**src/rtl/spi_ip_req_arbiter.sv**
```systemverilog
// spi_ip_req_arbiter: round-robin sharing of one SPI master core's TX/RX buffers between requesters, with burst watchdog.
module spi_ip_req_arbiter #(
  parameter int NUM_REQ    = 4,
  parameter int DATA_WIDTH = 8,
  parameter int LEN_WIDTH  = 4,
  parameter int TIMEOUT    = 1023
) (
  input  logic                            arb_clk_i,
  input  logic                            arb_rst_i,
  input  logic [NUM_REQ-1:0]              arb_req_i,
  input  logic [NUM_REQ*LEN_WIDTH-1:0]    arb_len_i,
  input  logic [NUM_REQ*DATA_WIDTH-1:0]   arb_tx_data_i,
  output logic [NUM_REQ-1:0]              arb_tx_ack_o,
  output logic [DATA_WIDTH-1:0]           arb_rx_data_o,
  output logic [NUM_REQ-1:0]              arb_rx_valid_o,
  output logic [NUM_REQ-1:0]              arb_done_o,
  output logic [NUM_REQ-1:0]              arb_err_o,
  output logic [NUM_REQ-1:0]              arb_grant_o,
  output logic                            arb_spi_en_o,
  input  logic                            arb_txe_flag_i,
  output logic                            arb_tx_wr_o,
  output logic [DATA_WIDTH-1:0]           arb_tx_data_o,
  input  logic                            arb_rxne_flag_i,
  output logic                            arb_rx_rd_o,
  input  logic [DATA_WIDTH-1:0]           arb_rx_data_i,
  input  logic                            arb_busy_i
);
  localparam int IW = $clog2(NUM_REQ);
  localparam int WW = $clog2(TIMEOUT + 1);
  typedef enum logic [2:0] {IDLE, GRANT, LOAD, WAIT_RX, DRAIN, RELEASE} state_t;
  state_t state;
  logic [IW-1:0] ptr, gidx, pick, idx;
  logic [LEN_WIDTH-1:0] cnt;
  logic [WW-1:0] wdog;
  logic [NUM_REQ-1:0] g_onehot;
  logic aborted, waiting, timeout;
  // circular scan: the lowest offset from ptr with a request wins
  always_comb begin
    pick = ptr;
    idx = '0;
    for (int i = NUM_REQ - 1; i >= 0; i--) begin
      idx = IW'((int'(ptr) + i) % NUM_REQ);
      if (arb_req_i[idx]) pick = idx;
    end
  end
  // the watchdog abort takes priority over any flag seen in the same cycle
  always_comb begin
    g_onehot = NUM_REQ'(1) << gidx;
    waiting = state inside {LOAD, WAIT_RX, DRAIN};
    timeout = waiting && wdog == WW'(TIMEOUT - 1);
    arb_tx_wr_o = state == LOAD && arb_txe_flag_i && !timeout;
    arb_rx_rd_o = state == WAIT_RX && arb_rxne_flag_i && !timeout;
    arb_tx_data_o = arb_tx_wr_o ? arb_tx_data_i[int'(gidx)*DATA_WIDTH +: DATA_WIDTH] : '0;
    arb_tx_ack_o = arb_tx_wr_o ? g_onehot : '0;
    arb_done_o = state == RELEASE ? g_onehot : '0;
    arb_err_o = state == RELEASE && aborted ? g_onehot : '0;
  end
  always_ff @(posedge arb_clk_i) begin
    if (arb_rst_i) begin
      state <= IDLE;
      ptr <= '0;
      gidx <= '0;
      cnt <= '0;
      wdog <= '0;
      aborted <= 1'b0;
      arb_grant_o <= '0;
      arb_spi_en_o <= 1'b0;
      arb_rx_data_o <= '0;
      arb_rx_valid_o <= '0;
    end else begin
      arb_rx_valid_o <= '0;
      wdog <= waiting ? wdog + 1'b1 : '0;
      if (timeout) begin
        state <= RELEASE;
        aborted <= 1'b1;
        arb_grant_o <= '0;
        arb_spi_en_o <= 1'b0;
        wdog <= '0;
      end else begin
        case (state)
          IDLE: if (|arb_req_i) begin
            gidx <= pick;
            arb_grant_o <= NUM_REQ'(1) << pick;
            arb_spi_en_o <= 1'b1;
            cnt <= arb_len_i[int'(pick)*LEN_WIDTH +: LEN_WIDTH];
            aborted <= 1'b0;
            state <= GRANT;
          end
          GRANT: state <= LOAD;
          LOAD: if (arb_txe_flag_i) begin
            state <= WAIT_RX;
            wdog <= '0;
          end
          WAIT_RX: if (arb_rxne_flag_i) begin
            arb_rx_data_o <= arb_rx_data_i;
            arb_rx_valid_o <= g_onehot;
            wdog <= '0;
            state <= cnt == '0 ? DRAIN : LOAD;
            if (cnt != '0) cnt <= cnt - 1'b1;
          end
          DRAIN: if (!arb_busy_i && !arb_rxne_flag_i) begin
            state <= RELEASE;
            arb_grant_o <= '0;
            arb_spi_en_o <= 1'b0;
            wdog <= '0;
          end
          RELEASE: begin
            ptr <= gidx == IW'(NUM_REQ - 1) ? '0 : gidx + 1'b1;
            state <= IDLE;
          end
          default: state <= IDLE;
        endcase
      end
    end
  end
endmodule

```
**config.mk**
```make
export PLATFORM = ihp-sg13g2
export DESIGN_NAME = spi_ip_req_arbiter
export DESIGN_NICKNAME = d
export VERILOG_FILES = /design/src/rtl/spi_ip_req_arbiter.sv
export SDC_FILE = /design/constraint.sdc
export NUM_CORES = 1
export LEC_CHECK = 0
export BUFFER_PORTS_ARGS = -buffer_cell sg13g2_buf_2
export CAP_MARGIN = 20
export CORE_ASPECT_RATIO = 0.6
export CORE_MARGIN = 24
export CORE_UTILIZATION = 47
export CTS_BUF_LIST = sg13g2_buf_4 sg13g2_buf_8
export DETAILED_ROUTE_END_ITERATION = 6
export PLACE_DENSITY_LB_ADDON = 0.1
export REMOVE_ABC_BUFFERS = 1
export SKIP_CTS_REPAIR_TIMING = 1
export SLEW_MARGIN = 0
export SYNTH_ARGS = -nofsm -noshare
export SYNTH_HDL_FRONTEND = slang
export SYNTH_SLANG_ARGS = --single-unit
```
**constraint.sdc**
```tcl
create_clock -name arb_clk_i -period 1.15 [get_ports arb_clk_i]
set_input_delay 0.1725 -clock arb_clk_i [delete_from_list [all_inputs] [get_ports arb_clk_i]]
set_output_delay 0.1725 -clock arb_clk_i [all_outputs]
set_load 0.02 [all_outputs]
```
**ihp-sg13g2_excerpts/config.mk**
```make
# Excerpt of ihp-sg13g2/config.mk
# A value set with ?= is a default, which the design's own settings replace.
export DONT_USE_CELLS += \
sg13g2_lgcp_1 \
sg13g2_sighold \
sg13g2_slgcp_1 \
sg13g2_dfrbp_2
export MIN_ROUTING_LAYER    ?= Metal2
export MAX_ROUTING_LAYER    ?= Metal5
```
**ihp-sg13g2_excerpts/tech.lef**
```lef
# Excerpt of ihp-sg13g2/lef/sg13g2_tech.lef
LAYER Metal1
  TYPE ROUTING ;
  DIRECTION HORIZONTAL ;
  PITCH 0.42 ;
  WIDTH 0.16 ;
END Metal1
LAYER Metal2
  TYPE ROUTING ;
  DIRECTION VERTICAL ;
  PITCH 0.48 ;
  WIDTH 0.20 ;
END Metal2
LAYER Metal3
  TYPE ROUTING ;
  DIRECTION HORIZONTAL ;
  PITCH 0.42 ;
  WIDTH 0.20 ;
END Metal3
LAYER Metal4
  TYPE ROUTING ;
  DIRECTION VERTICAL ;
  PITCH 0.48 ;
  WIDTH 0.20 ;
END Metal4
LAYER Metal5
  TYPE ROUTING ;
  DIRECTION HORIZONTAL ;
  PITCH 0.42 ;
  WIDTH 0.20 ;
END Metal5
# Excerpt of ihp-sg13g2/lef/sg13g2_stdcell.lef
SITE CoreSite
  CLASS CORE ;
  SIZE 0.48 BY 3.78 ;
END CoreSite
```
**ihp-sg13g2_excerpts/setRC.tcl**
```tcl
# Excerpt of ihp-sg13g2/setRC.tcl
# Resistance in kohm and capacitance in pF, per um of wire. Final timing uses extracted values instead.
set_layer_rc -layer Metal2 -resistance 2.53519E-03 -capacitance 1.69121E-04
set_layer_rc -layer Metal3 -resistance 1.54329E-03 -capacitance 1.82832E-04
set_layer_rc -layer Metal4 -resistance 6.31424E-04 -capacitance 1.66454E-04
set_layer_rc -layer Metal5 -resistance 6.84051E-04 -capacitance 8.57431E-05
set_wire_rc -signal -resistance 2.07259E-03 -capacitance 1.73072E-04
set_wire_rc -clock -resistance 2.48603E-03 -capacitance 1.44812E-04
```
**ihp-sg13g2_excerpts/cells.lib**
```liberty
/* Excerpt of the cell library that the flow read, with its values unchanged. It holds, for a
   selection of cell families, the type with the most total area after synthesis of run 1. Some
   cells of the worst setup path after synthesis of run 1 are included. Delay tables are given for
   some arcs of that path. Further tables are examples, with their first few index points only.
   Everything else is left out. */
/* ihp-sg13g2/lib/sg13g2_stdcell_typ_1p20V_25C.lib */
library (sg13g2_stdcell_typ_1p20V_25C) {
  delay_model : table_lookup;
  capacitive_load_unit (1,pf);
  leakage_power_unit : "1pW";
  time_unit : "1ns";
  voltage_unit : "1V";
  input_threshold_pct_fall : 50;
  input_threshold_pct_rise : 50;
  nom_temperature : 25;
  nom_voltage : 1.2;
  output_threshold_pct_fall : 50;
  output_threshold_pct_rise : 50;
  slew_lower_threshold_pct_fall : 20;
  slew_lower_threshold_pct_rise : 20;
  slew_upper_threshold_pct_fall : 80;
  slew_upper_threshold_pct_rise : 80;
  operating_conditions (sg13g2_stdcell_typ_1p20V_25C) {
    process : 1;
    temperature : 25;
    voltage : 1.2;
  }
  power_lut_template (POWER_7x7ds1) {
    variable_1 : input_transition_time;
    variable_2 : total_output_net_capacitance;
  }
  lu_table_template (TIMING_DELAY_7x7ds1) {
    variable_1 : input_net_transition;
    variable_2 : total_output_net_capacitance;
  }
  power_lut_template (passive_POWER_7x1ds1) {
    variable_1 : input_transition_time;
  }
  cell (sg13g2_a21oi_1) {
    area : 9.072;
    cell_leakage_power : 114.477;
    pin (Y) {
      direction : "output";
      function : "!((A1*A2)+B1)";
      max_capacitance : 0.3;
      internal_power () {
        related_pin : "B1";
        rise_power (POWER_7x7ds1) {
          index_1 ("0.0186, 0.0966, 0.174");
          index_2 ("0.001, 0.0234");
          values ( \
            "0.00220478, 0.00264468", \
            "0.00214634, 0.00240001", \
            "0.00229774, 0.00232475" \
          );
        }
      }
    }
    pin (A1) {
      direction : "input";
      capacitance : 0.00301392;
    }
    pin (A2) {
      direction : "input";
      capacitance : 0.00304949;
    }
    pin (B1) {
      direction : "input";
      capacitance : 0.00287829;
    }
  }
  cell (sg13g2_dfrbpq_1) {
    area : 48.9888;
    cell_leakage_power : 510.516;
    pin (Q) {
      direction : "output";
      function : "IQ";
      max_capacitance : 0.3;
      timing () {
        related_pin : "CLK";
        timing_sense : non_unate;
        timing_type : rising_edge;
        cell_rise (TIMING_DELAY_7x7ds1) {
          index_1 ("0.0186, 0.0966, 0.174, 0.3294, 0.6408, 1.263, 2.5074");
          index_2 ("0.001, 0.0234, 0.039, 0.0648, 0.108, 0.18, 0.3");
          values ( \
            "0.156312, 0.221556, 0.264872, 0.336742, 0.456284, 0.655461, 0.98727", \
            "0.193883, 0.259702, 0.303134, 0.374646, 0.494267, 0.693571, 1.02603", \
            "0.219552, 0.28525, 0.328671, 0.400172, 0.519756, 0.718981, 1.05283", \
            "0.258003, 0.323679, 0.367198, 0.438686, 0.558207, 0.75734, 1.0894", \
            "0.313349, 0.378983, 0.422406, 0.494019, 0.613563, 0.812697, 1.14462", \
            "0.389671, 0.455303, 0.498808, 0.570266, 0.689911, 0.889149, 1.22102", \
            "0.492522, 0.55849, 0.601935, 0.673454, 0.793027, 0.992345, 1.32417" \
          );
        }
      }
    }
    pin (CLK) {
      direction : "input";
      capacitance : 0.00276968;
      internal_power () {
        rise_power (passive_POWER_7x1ds1) {
          index_1 ("0.0186, 0.0966");
          values ( \
            "0.0110468, 0.0106605" \
          );
        }
      }
    }
    pin (D) {
      direction : "input";
      capacitance : 0.00141962;
    }
    pin (RESET_B) {
      direction : "input";
      capacitance : 0.00508666;
    }
    ff (IQ,IQN) {
      clear : "RESET_B'";
      clocked_on : "CLK";
      next_state : "D";
    }
  }
  cell (sg13g2_mux4_1) {
    area : 38.1024;
    cell_leakage_power : 464.975;
    pin (X) {
      direction : "output";
      function : "(A0*(!S0*!S1))+(A1*(S0*!S1))+(A2*(!S0*S1))+(A3*(S0*S1))";
      max_capacitance : 0.3;
    }
    pin (A0) {
      direction : "input";
      capacitance : 0.0027824;
    }
    pin (A1) {
      direction : "input";
      capacitance : 0.00275974;
    }
    pin (A2) {
      direction : "input";
      capacitance : 0.00278105;
    }
    pin (A3) {
      direction : "input";
      capacitance : 0.00284281;
    }
    pin (S0) {
      direction : "input";
      capacitance : 0.00824878;
    }
    pin (S1) {
      direction : "input";
      capacitance : 0.00501805;
    }
  }
  cell (sg13g2_nand2_1) {
    area : 7.2576;
    cell_leakage_power : 81.2456;
    pin (Y) {
      direction : "output";
      function : "!(A*B)";
      max_capacitance : 0.3;
    }
    pin (A) {
      direction : "input";
      capacitance : 0.00288593;
    }
    pin (B) {
      direction : "input";
      capacitance : 0.00297812;
    }
  }
  cell (sg13g2_nand2b_1) {
    area : 9.072;
    pin (Y) {
      direction : "output";
      function : "!(!A_N*B)";
      max_capacitance : 0.3;
      timing () {
        related_pin : "A_N";
        timing_sense : positive_unate;
        timing_type : combinational;
        cell_rise (TIMING_DELAY_7x7ds1) {
          index_1 ("0.0186, 0.0966, 0.174, 0.3294, 0.6408, 1.263, 2.5074");
          index_2 ("0.001, 0.0234, 0.039, 0.0648, 0.108, 0.18, 0.3");
          values ( \
            "0.0520899, 0.117563, 0.161084, 0.23316, 0.35317, 0.5536, 0.887144", \
            "0.0854411, 0.151485, 0.195193, 0.267197, 0.387421, 0.587662, 0.921631", \
            "0.106475, 0.173123, 0.216762, 0.288729, 0.409, 0.609352, 0.943071", \
            "0.136113, 0.205001, 0.248552, 0.320037, 0.440378, 0.640785, 0.97438", \
            "0.176159, 0.251246, 0.294552, 0.365985, 0.48575, 0.68581, 1.01954", \
            "0.230913, 0.318409, 0.361631, 0.432675, 0.552261, 0.75204, 1.08467", \
            "0.301708, 0.409804, 0.456663, 0.529058, 0.649462, 0.848381, 1.18183" \
          );
        }
      }
    }
    pin (A_N) {
      direction : "input";
      capacitance : 0.00224218;
    }
    pin (B) {
      direction : "input";
      capacitance : 0.00302537;
    }
  }
  cell (sg13g2_nor2_1) {
    area : 7.2576;
    cell_leakage_power : 82.9235;
    pin (Y) {
      direction : "output";
      function : "!(A+B)";
      max_capacitance : 0.3;
    }
    pin (A) {
      direction : "input";
      capacitance : 0.00304068;
    }
    pin (B) {
      direction : "input";
      capacitance : 0.00291906;
    }
  }
  cell (sg13g2_nor3_1) {
    area : 9.072;
    pin (Y) {
      direction : "output";
      function : "!(A+B+C)";
      max_capacitance : 0.3;
      timing () {
        related_pin : "C";
        timing_sense : negative_unate;
        timing_type : combinational;
        cell_rise (TIMING_DELAY_7x7ds1) {
          index_1 ("0.0186, 0.0966, 0.174, 0.3294, 0.6408, 1.263, 2.5074");
          index_2 ("0.001, 0.0234, 0.039, 0.0648, 0.108, 0.18, 0.3");
          values ( \
            "0.05497, 0.255903, 0.392517, 0.618077, 0.995398, 1.62475, 2.67217", \
            "0.079928, 0.28532, 0.42247, 0.648649, 1.02742, 1.6559, 2.70405", \
            "0.0963977, 0.315647, 0.452484, 0.678887, 1.0568, 1.68655, 2.73439", \
            "0.11943, 0.375461, 0.516709, 0.74326, 1.12112, 1.75048, 2.79877", \
            "0.152682, 0.473243, 0.633798, 0.873176, 1.25466, 1.88333, 2.93113", \
            "0.200094, 0.611651, 0.809913, 1.09075, 1.50509, 2.14683, 3.19143", \
            "0.268871, 0.802406, 1.05985, 1.41127, 1.91209, 2.6306, 3.7215" \
          );
        }
      }
    }
    pin (A) {
      direction : "input";
      capacitance : 0.00301098;
    }
    pin (B) {
      direction : "input";
      capacitance : 0.00302226;
    }
    pin (C) {
      direction : "input";
      capacitance : 0.00289876;
    }
  }
}
```
# Word-level counts from Yosys, hierarchy flattened
# Cells that the tools add are included.
[classes] addsub=6 multipliers=0 n_div=0 magnitude_cmp=4 n_eq_ne=16 n_shift=4 mux=42 bitwise=3 reduce_logical=29
[ops] cell="2-to-1 mux 10 bit" n=4
[ops] cell="2-to-1 mux 4 bit" n=8
[ops] cell="indexed part select 32 x 6 -> 8 bit" n=1
[ops] cell="one-hot mux 10 bit (3 select lines)" n=1
[ops] cell="2-to-1 mux 3 bit" n=6
[ops] cell="one-hot mux 4 bit (2 select lines)" n=2
[ops] cell="indexed part select 16 x 5 -> 4 bit" n=1
[ops] cell="one-hot mux 3 bit (5 select lines)" n=1
[ops] cell="less-than comparator 2 x 3 -> 1 bit, second input constant" n=4
[ops] cell="adder 10 x 1 -> 10 bit, second input constant" n=1
[ops] cell="== test 10 bit, second input constant" n=1
[ops] cell="2-to-1 mux 2 bit" n=5
[ops] cell="2-to-1 mux 1 bit" n=9
[ops] cell="inequality test 3 bit, second input constant" n=3
[ops] cell="AND reduction 3 bit" n=3
[ops] cell="binary-select mux 1 bit (select 2 bit)" n=4
[ops] cell="2-to-1 mux 8 bit" n=1
[ops] cell="AND reduction 4 bit" n=2
[ops] cell="nonzero test 2 bit" n=4
[ops] cell="OR reduction 4 bit" n=2
[ops] cell="left shift 1 x 2 -> 4 bit, first input constant" n=2
[ops] cell="logical AND 1 bit" n=7
[ops] cell="== test 3 x 2 -> 1 bit, second input constant" n=2
[ops] cell="== test 3 bit, second input constant" n=2
[ops] cell="other kinds (18)" n=28
[word_totals] ff_bits=39 latch_bits=0 mem_bits_rw=0 mem_bits_ro=0 input_bits=65 output_inout_bits=39 wordCells=115 mem_count=0

# Longest topological paths before layout
# Gate-level depths: netlist of run 1.
[logic_depth] word_depth=10 depth_mapped=9 ltp_nobuf=6

# Least setup slack after synthesis of run 1
# Ideal clock, no wire load.
[synth_timing] path_kind="reg-to-output" from="register wdog[0]" to="output arb_tx_ack_o[0]" arrival_time_ps=1040 required_ps=978 slack_ps=-63 path_stages_with_launch=7 n_path_buf=1 cell_sequence="dfrbpq_1 nand2b_1 or3_1 and4_1 buf_2 inv_1 nor3_1"
[synth_between] elab_chain_len=5
[synth_rtl] item="start: declaration" line="34" text="logic [WW-1:0] wdog;"
[synth_rtl] item="start signal: assignment" line="72" text="wdog <= waiting ? wdog + 1'b1 : '0;"
[synth_rtl] item="== test 10 bit" line="50" text="timeout = waiting && wdog == WW'(TIMEOUT - 1);"
[synth_rtl] item="logical AND 1 bit" line="50"
[synth_rtl] item="logical NOT 1 bit" line="51" text="arb_tx_wr_o = state == LOAD && arb_txe_flag_i && !timeout;"
[synth_rtl] item="logical AND 1 bit" line="51"
[synth_rtl] item="named net arb_tx_wr_o" line="21" text="output logic arb_tx_wr_o,"
[synth_rtl] item="2-to-1 mux 4 bit" line="54" text="arb_tx_ack_o = arb_tx_wr_o ? g_onehot : '0;"
[synth_rtl] item="end: declaration" line="13" text="output logic [NUM_REQ-1:0] arb_tx_ack_o,"
# The timed path passes the listed nets, and every way through them passes these cells.

# Worst setup path in the final report of run 1
[layout_timing] from="register wdog[4]" to="output arb_tx_data_o[1]"
[layout_between] elab_chain_len=5
[layout_rtl] item="== test 10 bit" line="50"
[layout_rtl] item="logical AND 1 bit" line="50"
[layout_rtl] item="logical NOT 1 bit" line="51"
[layout_rtl] item="logical AND 1 bit" line="51"
[layout_rtl] item="2-to-1 mux 8 bit" line="53" text="arb_tx_data_o = arb_tx_wr_o ? arb_tx_data_i[int'(gidx)*DATA_WIDTH +: DATA_WIDTH] : '0;"
[layout_rtl] item="end: declaration" line="22" text="output logic [DATA_WIDTH-1:0] arb_tx_data_o,"
# No other way between the ends.

# Cells and area after synthesis of run 1, for the excerpt's cell types
[synth_cell_usage] cell="dfrbpq_1" n=39 area_um2=1910.6
[synth_cell_usage] cell="a21oi_1" n=44 area_um2=399.2
[synth_cell_usage] cell="mux4_1" n=8 area_um2=304.8
[synth_cell_usage] cell="nand2_1" n=37 area_um2=268.5
[synth_cell_usage] cell="nor2_1" n=36 area_um2=261.3
[synth_cell_usage] cell="nand2b_1" n=14 area_um2=127.0
[synth_cell_usage] cell="nor3_1" n=8 area_um2=72.6
[synth_cell_usage] cell="types not in the excerpt (26)" n=123 area_um2=1273.7
[synth_cell_usage] cell="total" n=309 area_um2=4617.6

# Worst setup path after synthesis of run 1, arc by arc
# Ideal clock, no wire load.
[synth_path_start] path_kind="reg-to-output" launch_clock_arrival_ns=0.0000
[synth_arcs] cell="dfrbpq_1" arc="CLK -> Q" edge_in_out="rise -> rise" in_slew_ns=0.0000 fanout=6 output_load_pF=0.0172 cell_delay_ns=0.1944
[synth_arcs] cell="nand2b_1" arc="A_N -> Y" edge_in_out="rise -> rise" in_slew_ns=0.0792 fanout=3 output_load_pF=0.0113 cell_delay_ns=0.1083
[synth_arcs] cell="or3_1" arc="B -> X" edge_in_out="rise -> rise" in_slew_ns=0.0650 fanout=5 output_load_pF=0.0148 cell_delay_ns=0.1265
[synth_arcs] cell="and4_1" arc="D -> X" edge_in_out="rise -> rise" in_slew_ns=0.0714 fanout=1 output_load_pF=0.0027 cell_delay_ns=0.1648
[synth_arcs] cell="buf_2" arc="A -> X" edge_in_out="rise -> rise" in_slew_ns=0.0388 fanout=10 output_load_pF=0.0433 cell_delay_ns=0.1307
[synth_arcs] cell="inv_1" arc="A -> Y" edge_in_out="rise -> fall" in_slew_ns=0.0974 fanout=4 output_load_pF=0.0116 cell_delay_ns=0.0768
[synth_arcs] cell="nor3_1" arc="C -> Y" edge_in_out="fall -> rise" in_slew_ns=0.0554 fanout=1 output_load_pF=0.0200 cell_delay_ns=0.2390
[synth_capture] arrival_time_ns=1.0405 required_ns=0.9775 slack_ns=-0.0630

==> results.ini, run 1 <==
[power]
total_power_per_unit_cell_area_nw_per_um2=623
leakage_nw=188
power.ir.vdd_worst_v=0.0118
post-layout-total-power_mw=4.35

[global_routing]
number_of_global_route_vias_before_repair=2985
antenna_found_initial=0
wire_length_of_the_first_global_routing_pass_um=19300
gr-total-overflow=0
track_usage=0.0765
maximum_number_of_pins_on_one_net_before_global_route_repair=9

[floorplan]
number_of_placed_i_o_pins=104
overall_die_width_um=176
std_cell_rows=19
coreArea_um2=9170
die_area_um2=22000
floorplan.die.height_um=125
tap-cell-count=0
start_util=0.504

[clocking]
h_tree_lvl_count=3
number_of_buffers_created_by_cts=9
clkLatencyLatePin_ns=0.22
number_of_sinks_handled_by_clock_tree_synthesis=39
cts.root.buffer_cell=buf_4
clkSlewWorstSetupHoldPaths_ns=0.04
cts-root-to-sink-buffers=2
tritoncts=built

[drt]
remaining_drc_errors=0
dr.first_iter.drc_count=196
detailed_route_vias_per_instance=5.69
route.final.wire_length_um=14100
route.vias.total=3036
number_of_antenna_violating_nets_in_the_routed_design=0
drt-pass1-iter-count=4
routedWlPerCell_um=26.4

[yosys]
synth_top_cells_by_area=dfrbpq_1 41%, a21oi_1 8.6%, mux4_1 6.6%
synthesis.area_um2=4620
ys_ff_latch=39
synth_seq_area_share=0.414
post_synthesis_average_cell_area_um2=14.9
synthesis.instances=309
yosys_warnings=1
netlist.top_cell.by_area=dfrbpq_1
synth_top_area_share=0.414
synth.distinct_cells=33
synthFlopType=dfrbpq_1

[sta]
holdWs_ns=0.121
final-setup-viol-count=29
grt_setup_unrepaired=true
final.setup.tns_ns=-3.15
worst_slew_pin_slew_ns=0.277
final_max_slew_viol_count=0
relSlewSlack=0.889
final.period_utilization=1.18
timing.clock.skew_ns=0.00681
max_fanout_violation_count=0
fmaxAchievable_mhz=740
final.setup.worst_slack_ns=-0.202
final_period_minus_worst_setup_slack_ns=1.35
timing.final.hold_violations=0

[layout]
layout-area-overhead-vs-synth_pct=51.3
post_route_cells_drive_above_1_share=0.328
layout.nets=600
postLayoutCoreUtil=0.762
number_of_diodes_added_for_antenna_fixing=0
layoutNonFillerInstCount=534
final.fill_count=408

[place]
dp.cells=499
gp_congestion=0.632
numPortBuffers=103
dpl.hpwl_um=10600

[worst_setup_path]
cp_capture_type=primary output
setup_slack_on_the_worst_flop_to_flop_path_ns=-0.09
critical_path.top_delay_family=simple AND/OR/NAND/NOR gates
cp_data_required_time_ns=0.98
cp_slowest_cell=dfrbpq_1
dominant_cell_type_by_count_on_the_critical_path=buf_2
critical_path_start_end_classification=register to primary output
critPathMaxStageDelay_ns=0.19
worstPathMaxFanout=8
crit_buf_inv=3
critical_path.cell_chain=nand4_1 > buf_2 > or3_1 > and4_2 > buf_8 > and2_1 > buf_2
arrival_ns=1.18
timing.critical_path.from_type=register

[status]
violations_in_the_final_reports=setup timing
outcome=complete, but fails checks

[flow_run]
max_cap_violations=0

[worst_hold_path]
hp-class=input port to register

-- worst paths after layout --
kind | end | cells past startpoint | startpoint
worst min-delay path | arb_rx_data_o[1]$_SDFFE_PP0P_ | 3 | arb_rx_data_i[1]
worst max-delay path | arb_tx_data_o[1] | 7 | wdog[4]$_SDFF_PP0_
worst max register to register | wdog[7]$_SDFF_PP0_ | 12 | wdog[2]$_SDFF_PP0_
worst min register to register | arb_rx_data_o[1]$_SDFFE_PP0P_ | 2 | arb_rx_data_o[1]$_SDFFE_PP0P_
-- worst register-to-register path, stage by stage (launching register included) --
cell and delay, ns:
dfrbpq_1 0.19, buf_1 0.07, buf_1 0.06, buf_1 0.06, buf_1 0.06, buf_2 0.07, buf_8 0.07, nand4_1 0.10
buf_4 0.12, nor3_2 0.08, nand2_1 0.07, xor2_1 0.10, nor2_1 0.06
-- routing by layer --
| layer | GRT usage | part of all wire | wire (um) | vias to the layer above |
|---|---|---|---|---|
| Metal5 | 0 | 0 | 0 | - |
| Metal4 | 0 | 0.029 | 410 | 0 |
| Metal3 | 0.145 | 0.49 | 6950 | 79 |
| Metal2 | 0.162 | 0.48 | 6760 | 1412 |
| Metal1 | - | - | - | 1545 |
-- logic make-up after synthesis --
logic type	after synthesis	synth area share
and+or+nand+nor	160	0.303
AOI/OAI and AO/OA	66	0.146
buffers and inverters	27	0.0444
DFF	39	0.414
other	1	0.00157
muxes	8	0.0660
xor gates and xnor gates	8	0.0251
-- metrics by stage --
| step | setup slack [ns] | cell area, um2 |
|---|---|---|
| finish | -0.202 | 6990 |
| floorplan | -0.0987 | 4760 |
| global route | -0.301 | 6990 |
| detailed placement | -0.121 | 6230 |
| global placement | -0.0845 | 6230 |
| CTS | -0.288 | 6370 |
-- Yosys cell counts, types with 5 or more instances --
library cell	n
o21ai_1	6
nand2b_1	14
a21oi_1	44
a221oi_1	10
nor3_1	8
nand2_1	37
nor4_1	6
mux4_1	8
nor2_1	36
nand3_1	13
inv_1	12
and2_1	12
buf_1	8
nand4_1	7
or2_1	6
dfrbpq_1	39
a21o_1	5
nor2b_1	7
-- state kept, by name (all words and copies together), names as in the netlist --
signal / count
wdog: 10
arb_rx_data_o: 8
arb_spi_en_o: 1
arb_grant_o: 4
aborted: 1
ptr: 2
state: 3
cnt: 4
arb_rx_valid_o: 4
gidx: 2
-- cell usage in the layout, fill, tap and decap left out, drive strengths merged, types with 7 or more instances in the layout --
cell type / count
nand4: 7
buf: 200
nand2: 38
a221oi: 10
tiehi: 39
inv: 14
nor2: 36
nor3: 9
a21oi: 44
mux4: 8
and2: 12
nor2b: 7
dfrbpq: 39
nand3: 13
nand2b: 14
-- report_power, final --
| group | total (mW) | switching (mW) | internal [mW] |
|---|---|---|---|
| Sequential | 2.18 | 0.112 | 2.07 |
| Clock | 0.602 | 0.312 | 0.290 |
| Combinational | 1.56 | 0.820 | 0.743 |
-- final cells by class --
type / instances / area, um2 / area share
Multi-Input combinational cell: 242 / 2660 / 0.381
Sequential cell: 39 / 1920 / 0.275
Timing Repair Buffer: 191 / 1910 / 0.274
Tie cell: 39 / 283 / 0.0405
Clock buffer: 9 / 131 / 0.0187
Inverter: 13 / 72.6 / 0.0104
Clock inverter: 1 / 5.44 / 0.000779
Note: power is estimated with default switching activity, not from simulation.
==> run 2: changes to the inputs <==
- TNS_END_PERCENT: unset -> 50
==> run 2 against run 1 <==
Against the previous run:
- the run still ends with setup timing unresolved
- clock power decreased by 1%
- via count decreased by 1.6%
- die area unchanged
- wire length decreased by 3.2%
- first-iteration DRC count decreased by 28%
- flip-flop and latch count unchanged
- cell area decreased by 2.0%
- worst hold slack improved by 0.0029 ns
- setup slack improved by 0.0072 ns
- power decreased by 0.89%
- critical path type unchanged
- largest power group unchanged
==> results.ini, run 2 (synthesis results as in run 1) <==
[drt]
wirelength_metal2_um=6450  ; -4.6%
dr.first_iter.drc_count=142  ; -28%
route.final.wire_length_um=13700  ; -3.2%
drt-pass1-iter-count=4  ; unchanged
route.metal4.wl_um=303  ; -26%
routedWlPerCell_um=26.1  ; -1.2%
remaining_drc_errors=0  ; unchanged
detailed_route_vias_per_instance=5.71  ; +0.42%
number_of_antenna_violating_nets_in_the_routed_design=0  ; unchanged
routed-wl-metal3_um=6920  ; -0.55%
route.vias.total=2986  ; -1.6%

[layout]
final.fill_count=420  ; +2.9%
fin_area_um2=6850  ; -2.0%
layout.nets=589  ; -1.8%
postLayoutCoreUtil=0.747  ; -0.0150
post_route_cells_drive_above_1_share=0.317  ; -0.0103
layout-area-overhead-vs-synth_pct=48.3
mostFrequentLayoutCell=buf_2
number_of_diodes_added_for_antenna_fixing=0  ; unchanged
largest_reg_flops=10  ; unchanged
layout_top_registers=wdog (10), arb_rx_data_o (8)
registers.top_by_ff_count=wdog
most_used_cells_in_the_layout_excluding_fill_and_tap_cells=100 x buf_2, 58 x buf_1, 42 x a21oi_1, 39 x tiehi, 34 x nand2_1
layoutNonFillerInstCount=523  ; -2.1%

[worst_setup_path]
reg_to_reg_start=wdog[4]$_SDFF_PP0_
setup_slack_on_the_worst_flop_to_flop_path_ns=-0.08  ; about the same
worst_r2r_path_depth=8  ; -4
critPathMaxStageDelay_ns=0.19  ; about the same
crit_buf_inv=3  ; unchanged
critical_path.top_delay_family=simple AND/OR/NAND/NOR gates
cp_capture_type=primary output
critical_path_start_end_classification=register to primary output
cp_data_required_time_ns=0.98  ; about the same
critical_path.cell_chain=nand4_1 > buf_2 > or3_1 > and4_2 > buf_8 > and2_1 > buf_2
crit-reg2reg-capture=cnt[1]$_SDFFE_PP0P_
worstPathMaxFanout=8  ; unchanged
timing.critical_path.from_type=register
dominant_cell_type_by_count_on_the_critical_path=buf_2
arrival_ns=1.17  ; about the same
cp_slowest_cell=dfrbpq_1

[clocking]
h_tree_lvl_count=3  ; unchanged
tritoncts=built
clkLatencyLatePin_ns=0.22  ; about the same
cts.root.buffer_cell=buf_4
number_of_sinks_handled_by_clock_tree_synthesis=39  ; unchanged
number_of_buffers_created_by_cts=9  ; unchanged
clkSlewWorstSetupHoldPaths_ns=0.04  ; about the same
cts-root-to-sink-buffers=2  ; unchanged

[floorplan]
die_area_um2=22000  ; unchanged
floorplan.die.height_um=125  ; unchanged
coreArea_um2=9170  ; unchanged
start_util=0.504  ; unchanged
std_cell_rows=19  ; unchanged
number_of_placed_i_o_pins=104  ; unchanged
tap-cell-count=0  ; unchanged
overall_die_width_um=176  ; unchanged

[worst_hold_path]
hold_path_startpoint=arb_rx_data_i[1]
worstHoldPathCells=3  ; unchanged
hp-class=input port to register
hold_path_end=arb_rx_data_o[1]$_SDFFE_PP0P_

[status]
outcome=complete, but fails checks
violations_in_the_final_reports=setup timing

[place]
dpl.hpwl_um=10600  ; unchanged
dp_worst_setup_slack_ns=-0.121  ; unchanged
gp_congestion=0.632  ; unchanged
place_area_um2=6230  ; unchanged
numPortBuffers=103  ; unchanged
dp.cells=499  ; unchanged

[power]
post-layout-total-power_mw=4.31  ; -0.89%
total_power_per_unit_cell_area_nw_per_um2=629  ; +1.1%
power.ir.vdd_worst_v=0.00971  ; -18%
leakage_nw=195  ; +3.6%

[sta]
holdWs_ns=0.124  ; +0.00290 ns
final-setup-viol-count=22  ; -24%
fmaxAchievable_mhz=744  ; +0.54%
final.period_utilization=1.17  ; -0.00626
final_period_minus_worst_setup_slack_ns=1.34  ; -0.00720 ns
max_fanout_violation_count=0  ; unchanged
final.setup.tns_ns=-2.71  ; +0.439 ns
timing.final.hold_violations=0  ; unchanged
grt_setup_unrepaired=true
timing.clock.skew_ns=0.00517  ; -0.00164 ns
worst_slew_pin_slew_ns=0.285  ; +0.00804 ns
relSlewSlack=0.886  ; -0.00321
final.setup.worst_slack_ns=-0.194  ; +0.00720 ns
final_max_slew_viol_count=0  ; unchanged

[global_routing]
gr-total-overflow=0  ; unchanged
number_of_global_route_vias_before_repair=2985  ; unchanged
track_usage=0.0765  ; unchanged
maximum_number_of_pins_on_one_net_before_global_route_repair=9  ; unchanged
antenna_found_initial=0  ; unchanged
wire_length_of_the_first_global_routing_pass_um=19300  ; unchanged

[flow_run]
max_cap_violations=0  ; unchanged

## run 2: cell types whose count changed in the layout (fill, tap and decap cells not counted), moves of 2 or more
cell,previous run,this run
nor2_1,24,29
nor2_2,12,7
a21oi_2,4,2
buf_1,67,58
a21oi_1,40,42
## run 2: power breakdown
group          switching [mW]  internal [mW]
registers               0.116           2.07
clock network           0.307          0.290
logic                   0.796          0.727
total                    1.22           3.09
## run 2: layout make-up
cell class / instances / area [um2] / area share
repair buffers: 180 / 1810 / 0.264
flip-flops and latches: 39 / 1920 / 0.281
multi-input cells: 242 / 2620 / 0.383
clock inverters: 1 / 5.44 / 0.000795
inverters: 13 / 72.6 / 0.0106
clock buffers: 9 / 131 / 0.0191
tie cells: 39 / 283 / 0.0413
## run 2: worst max path at each step
stage	startpoint	endpoint	slack, ns	cells after the start
4_1_cts	wdog[6]$_SDFF_PP0_	arb_tx_data_o[0]	-0.29	6
6_report	wdog[4]$_SDFF_PP0_	arb_tx_data_o[1]	-0.19	7
5_1_grt	wdog[2]$_SDFF_PP0_	arb_tx_data_o[1]	-0.30	6
2_1_floorplan	wdog[0]$_SDFF_PP0_	arb_tx_ack_o[0]	-0.1	5
3_3_place_gp	arb_req_i[0]	cnt[1]$_SDFFE_PP0P_	-0.08	6
3_5_place_dp	state[1]$_SDFFE_PP0P_	cnt[3]$_SDFFE_PP0P_	-0.12	5
## run 2: per-layer routing
metal | part of all wire | track usage | up-vias
Metal1 | - | - | 1525
Metal2 | 0.47 | 0.162 | 1378
Metal3 | 0.51 | 0.145 | 83
Metal4 | 0.022 | 0 | 0
Metal5 | 0 | 0 | -
## run 2: worst reg2reg max path, stage delays in order, from the launching register on
cell,delay [ns]
dfrbpq_1,0.19
nand4_1,0.11
buf_2,0.11
or3_1,0.14
buf_1,0.09
buf_1,0.11
a221oi_1,0.17
o21ai_1,0.08
a221oi_1,0.09
==> run 3: changes to the inputs <==
- CORE_UTILIZATION: 47 -> 46
- CTS_BUF_LIST: sg13g2_buf_4 sg13g2_buf_8 -> unset
==> run 3 against run 2 <==
Against the previous run:
- the flow still finishes with violations (setup timing)
- via count is 3.2% lower
- clock skew up 0.0025 ns
- critical endpoint is now arb_tx_data_o[7]
- setup slack worse by 0.044 ns
- sequential power is essentially flat
- sequential share of layout area up 0.19 points
- utilization fell by 1.1 points
- highest routed layer unchanged
==> results.ini, run 3 (synthesis results as in run 1) <==
[clocking]
clkLatencyLatePin_ns=0.23  ; about the same
h_tree_lvl_count=3  ; unchanged
cts-root-to-sink-buffers=2  ; unchanged
number_of_sinks_handled_by_clock_tree_synthesis=39  ; unchanged
number_of_buffers_created_by_cts=9  ; unchanged
cts.root.buffer_cell=buf_4
clkSlewWorstSetupHoldPaths_ns=0.05  ; about the same
tritoncts=built

[sta]
timing.final.hold_violations=0  ; unchanged
grt_setup_unrepaired=true
relSlewSlack=0.901  ; +0.0143
fmaxAchievable_mhz=720  ; -3.1%
final_max_slew_viol_count=0  ; unchanged
worst_slew_pin_slew_ns=0.249  ; -0.0360 ns
max_fanout_violation_count=0  ; unchanged
final-setup-viol-count=34  ; +55%
timing.clock.skew_ns=0.00769  ; +0.00252 ns
final_period_minus_worst_setup_slack_ns=1.39  ; +0.0435 ns
holdWs_ns=0.112  ; -0.0116 ns
final.setup.worst_slack_ns=-0.238  ; -0.0435 ns
final.period_utilization=1.21  ; +0.0378

[layout]
layout.nets=588  ; -0.17%
mostFrequentLayoutCell=buf_2
most_used_cells_in_the_layout_excluding_fill_and_tap_cells=103 x buf_2, 58 x buf_1, 42 x a21oi_1, 39 x tiehi, 36 x nand2_1
regArea_um2=1930  ; +0.28%
number_of_diodes_added_for_antenna_fixing=0  ; unchanged
largest_reg_flops=10  ; unchanged
layout-area-overhead-vs-synth_pct=47.7
post_route_cells_drive_above_1_share=0.320  ; +0.00252
layout_top_registers=wdog (10), arb_rx_data_o (8)
registers.top_by_ff_count=wdog
final.fill_count=438  ; +4.3%
fin_area_um2=6820  ; -0.40%
multi_input_area_um2=2610  ; -0.35%

[power]
p_clk_frac=0.137  ; about the same
leakage_nw=197  ; +0.86%
netSwitchingPower_mw=1.21  ; -0.61%
power.ir.vdd_worst_v=0.0107  ; +9.8%
share_seq_of_total_power=0.499  ; -0.009
netSwitchingFraction=0.278  ; -0.00484
cell_internal_pwr_mw=3.15  ; +1.8%
total_power_per_unit_cell_area_nw_per_um2=639  ; +1.5%
share_comb_of_total_power=0.364  ; +0.011

[drt]
route.final.wire_length_um=13500  ; -1.4%
detailed_route_vias_per_instance=5.54  ; -3.0%
route.vias.total=2891  ; -3.2%
routedWlPerCell_um=25.8  ; -1.3%
dr.first_iter.drc_count=235  ; +65%
remaining_drc_errors=0  ; unchanged
drt-pass1-iter-count=4  ; unchanged
number_of_antenna_violating_nets_in_the_routed_design=0  ; unchanged

[global_routing]
track_usage=0.0747  ; -0.00184
gr-total-overflow=0  ; unchanged
antenna_found_initial=0  ; unchanged
number_of_global_route_vias_before_repair=2869  ; -3.9%
wire_length_of_the_first_global_routing_pass_um=18800  ; -2.4%
maximum_number_of_pins_on_one_net_before_global_route_repair=9  ; unchanged

[worst_setup_path]
critical_path.cell_chain=nand4_1 > or3_1 > and4_2 > buf_8 > and2_1 > buf_8
timing.critical_path.from_type=register
crit-reg2reg-capture=cnt[1]$_SDFFE_PP0P_
dominant_cell_type_by_count_on_the_critical_path=buf_8
worst_r2r_path_depth=7  ; -1
critPathMaxStageDelay_ns=0.22  ; +0.03 ns
critical_path_start_end_classification=register to primary output
worstPathMaxFanout=8  ; unchanged
cp_data_required_time_ns=0.98  ; about the same
arrival_ns=1.22  ; +0.05 ns
cp_capture_type=primary output
cp_slowest_cell=or3_1
reg_to_reg_start=wdog[2]$_SDFF_PP0_
setup_slack_on_the_worst_flop_to_flop_path_ns=-0.07  ; about the same

[flow_run]
max_cap_violations=0  ; unchanged

[floorplan]
overall_die_width_um=177  ; +0.78%
number_of_placed_i_o_pins=104  ; unchanged
die_area_um2=22300  ; +1.5%
std_cell_rows=19  ; unchanged
floorplan.die.height_um=126  ; +0.67%
start_util=0.498  ; -0.00562
tap-cell-count=0  ; unchanged
coreArea_um2=9270  ; +1.1%

[status]
violations_in_the_final_reports=setup timing
outcome=complete, but fails checks

[place]
gp_congestion=0.630  ; -0.43%
numPortBuffers=103  ; unchanged
dpl.hpwl_um=10800  ; +1.5%
place_area_um2=6200  ; -0.47%

[worst_hold_path]
worstHoldPathCells=3  ; unchanged
hold_path_startpoint=arb_rx_data_i[4]
hold_path_end=arb_rx_data_o[4]$_SDFFE_PP0P_
hp-class=input port to register

run 3: cell types whose count changed in the layout (fill, tap and decap cells not counted), sizes merged:
cell	delta
buf	-1
run 3: layout make-up:
class,count,share of cell area
Inverter,13,0.0112
Multi-Input combinational cell,242,0.383
Clock buffer,9,0.0192
Clock inverter,1,0.000798
Timing Repair Buffer,179,0.262
Tie cell,39,0.0415
Sequential cell,39,0.283
run 3: per-stage QoR:
step                instances  total power, mW  setup WS, ns  TNS (ns)   util
global placement          493             3.51       -0.0118   -0.0118  0.669
global route              522             4.58        -0.297     -6.82  0.735
CTS                       503             4.13        -0.272     -4.86  0.684
finish                    522             4.36        -0.238     -4.09  0.735
detailed placement        493             3.54       -0.0648    -0.219  0.669
floorplan                 333             2.92       -0.0987    -0.996      -
run 3: layer usage:
layer	up-vias	track usage	routed length (um)
Metal1	1516	-	-
Metal2	1320	0.154	6280
Metal3	55	0.145	6970
Metal4	0	0	222
Metal5	-	0	0
run 3: power by group through the flow:
stage          Combinational (mW)  Sequential (mW)  Clock, mW
2_1_floorplan               0.685             2.23          0
3_3_place_gp                 1.32             2.18          0
3_5_place_dp                 1.35             2.18          0
4_1_cts                      1.36             2.16      0.614
5_1_grt                      1.72             2.19      0.667
6_report                     1.58             2.18      0.597
run 3: critical path: cells and delay by family (launching register included):
family	cells	cell delay, ns
DFF	1	0.19
and+or+nand+nor	4	0.62
buffers and inverters	2	0.18
run 3: worst max path at each step:
stage	from	cells after the start	slack (ns)	endpoint
after CTS	wdog[8]$_SDFF_PP0_	6	-0.27	arb_tx_data_o[7]
after global placement	arb_req_i[3]	6	-0.01	cnt[3]$_SDFFE_PP0P_
final	wdog[2]$_SDFF_PP0_	6	-0.24	arb_tx_data_o[7]
after detailed placement	arb_req_i[0]	6	-0.06	cnt[3]$_SDFFE_PP0P_
after floorplan	wdog[0]$_SDFF_PP0_	5	-0.1	arb_tx_ack_o[0]
after global routing	wdog[4]$_SDFF_PP0_	6	-0.30	arb_tx_ack_o[1]
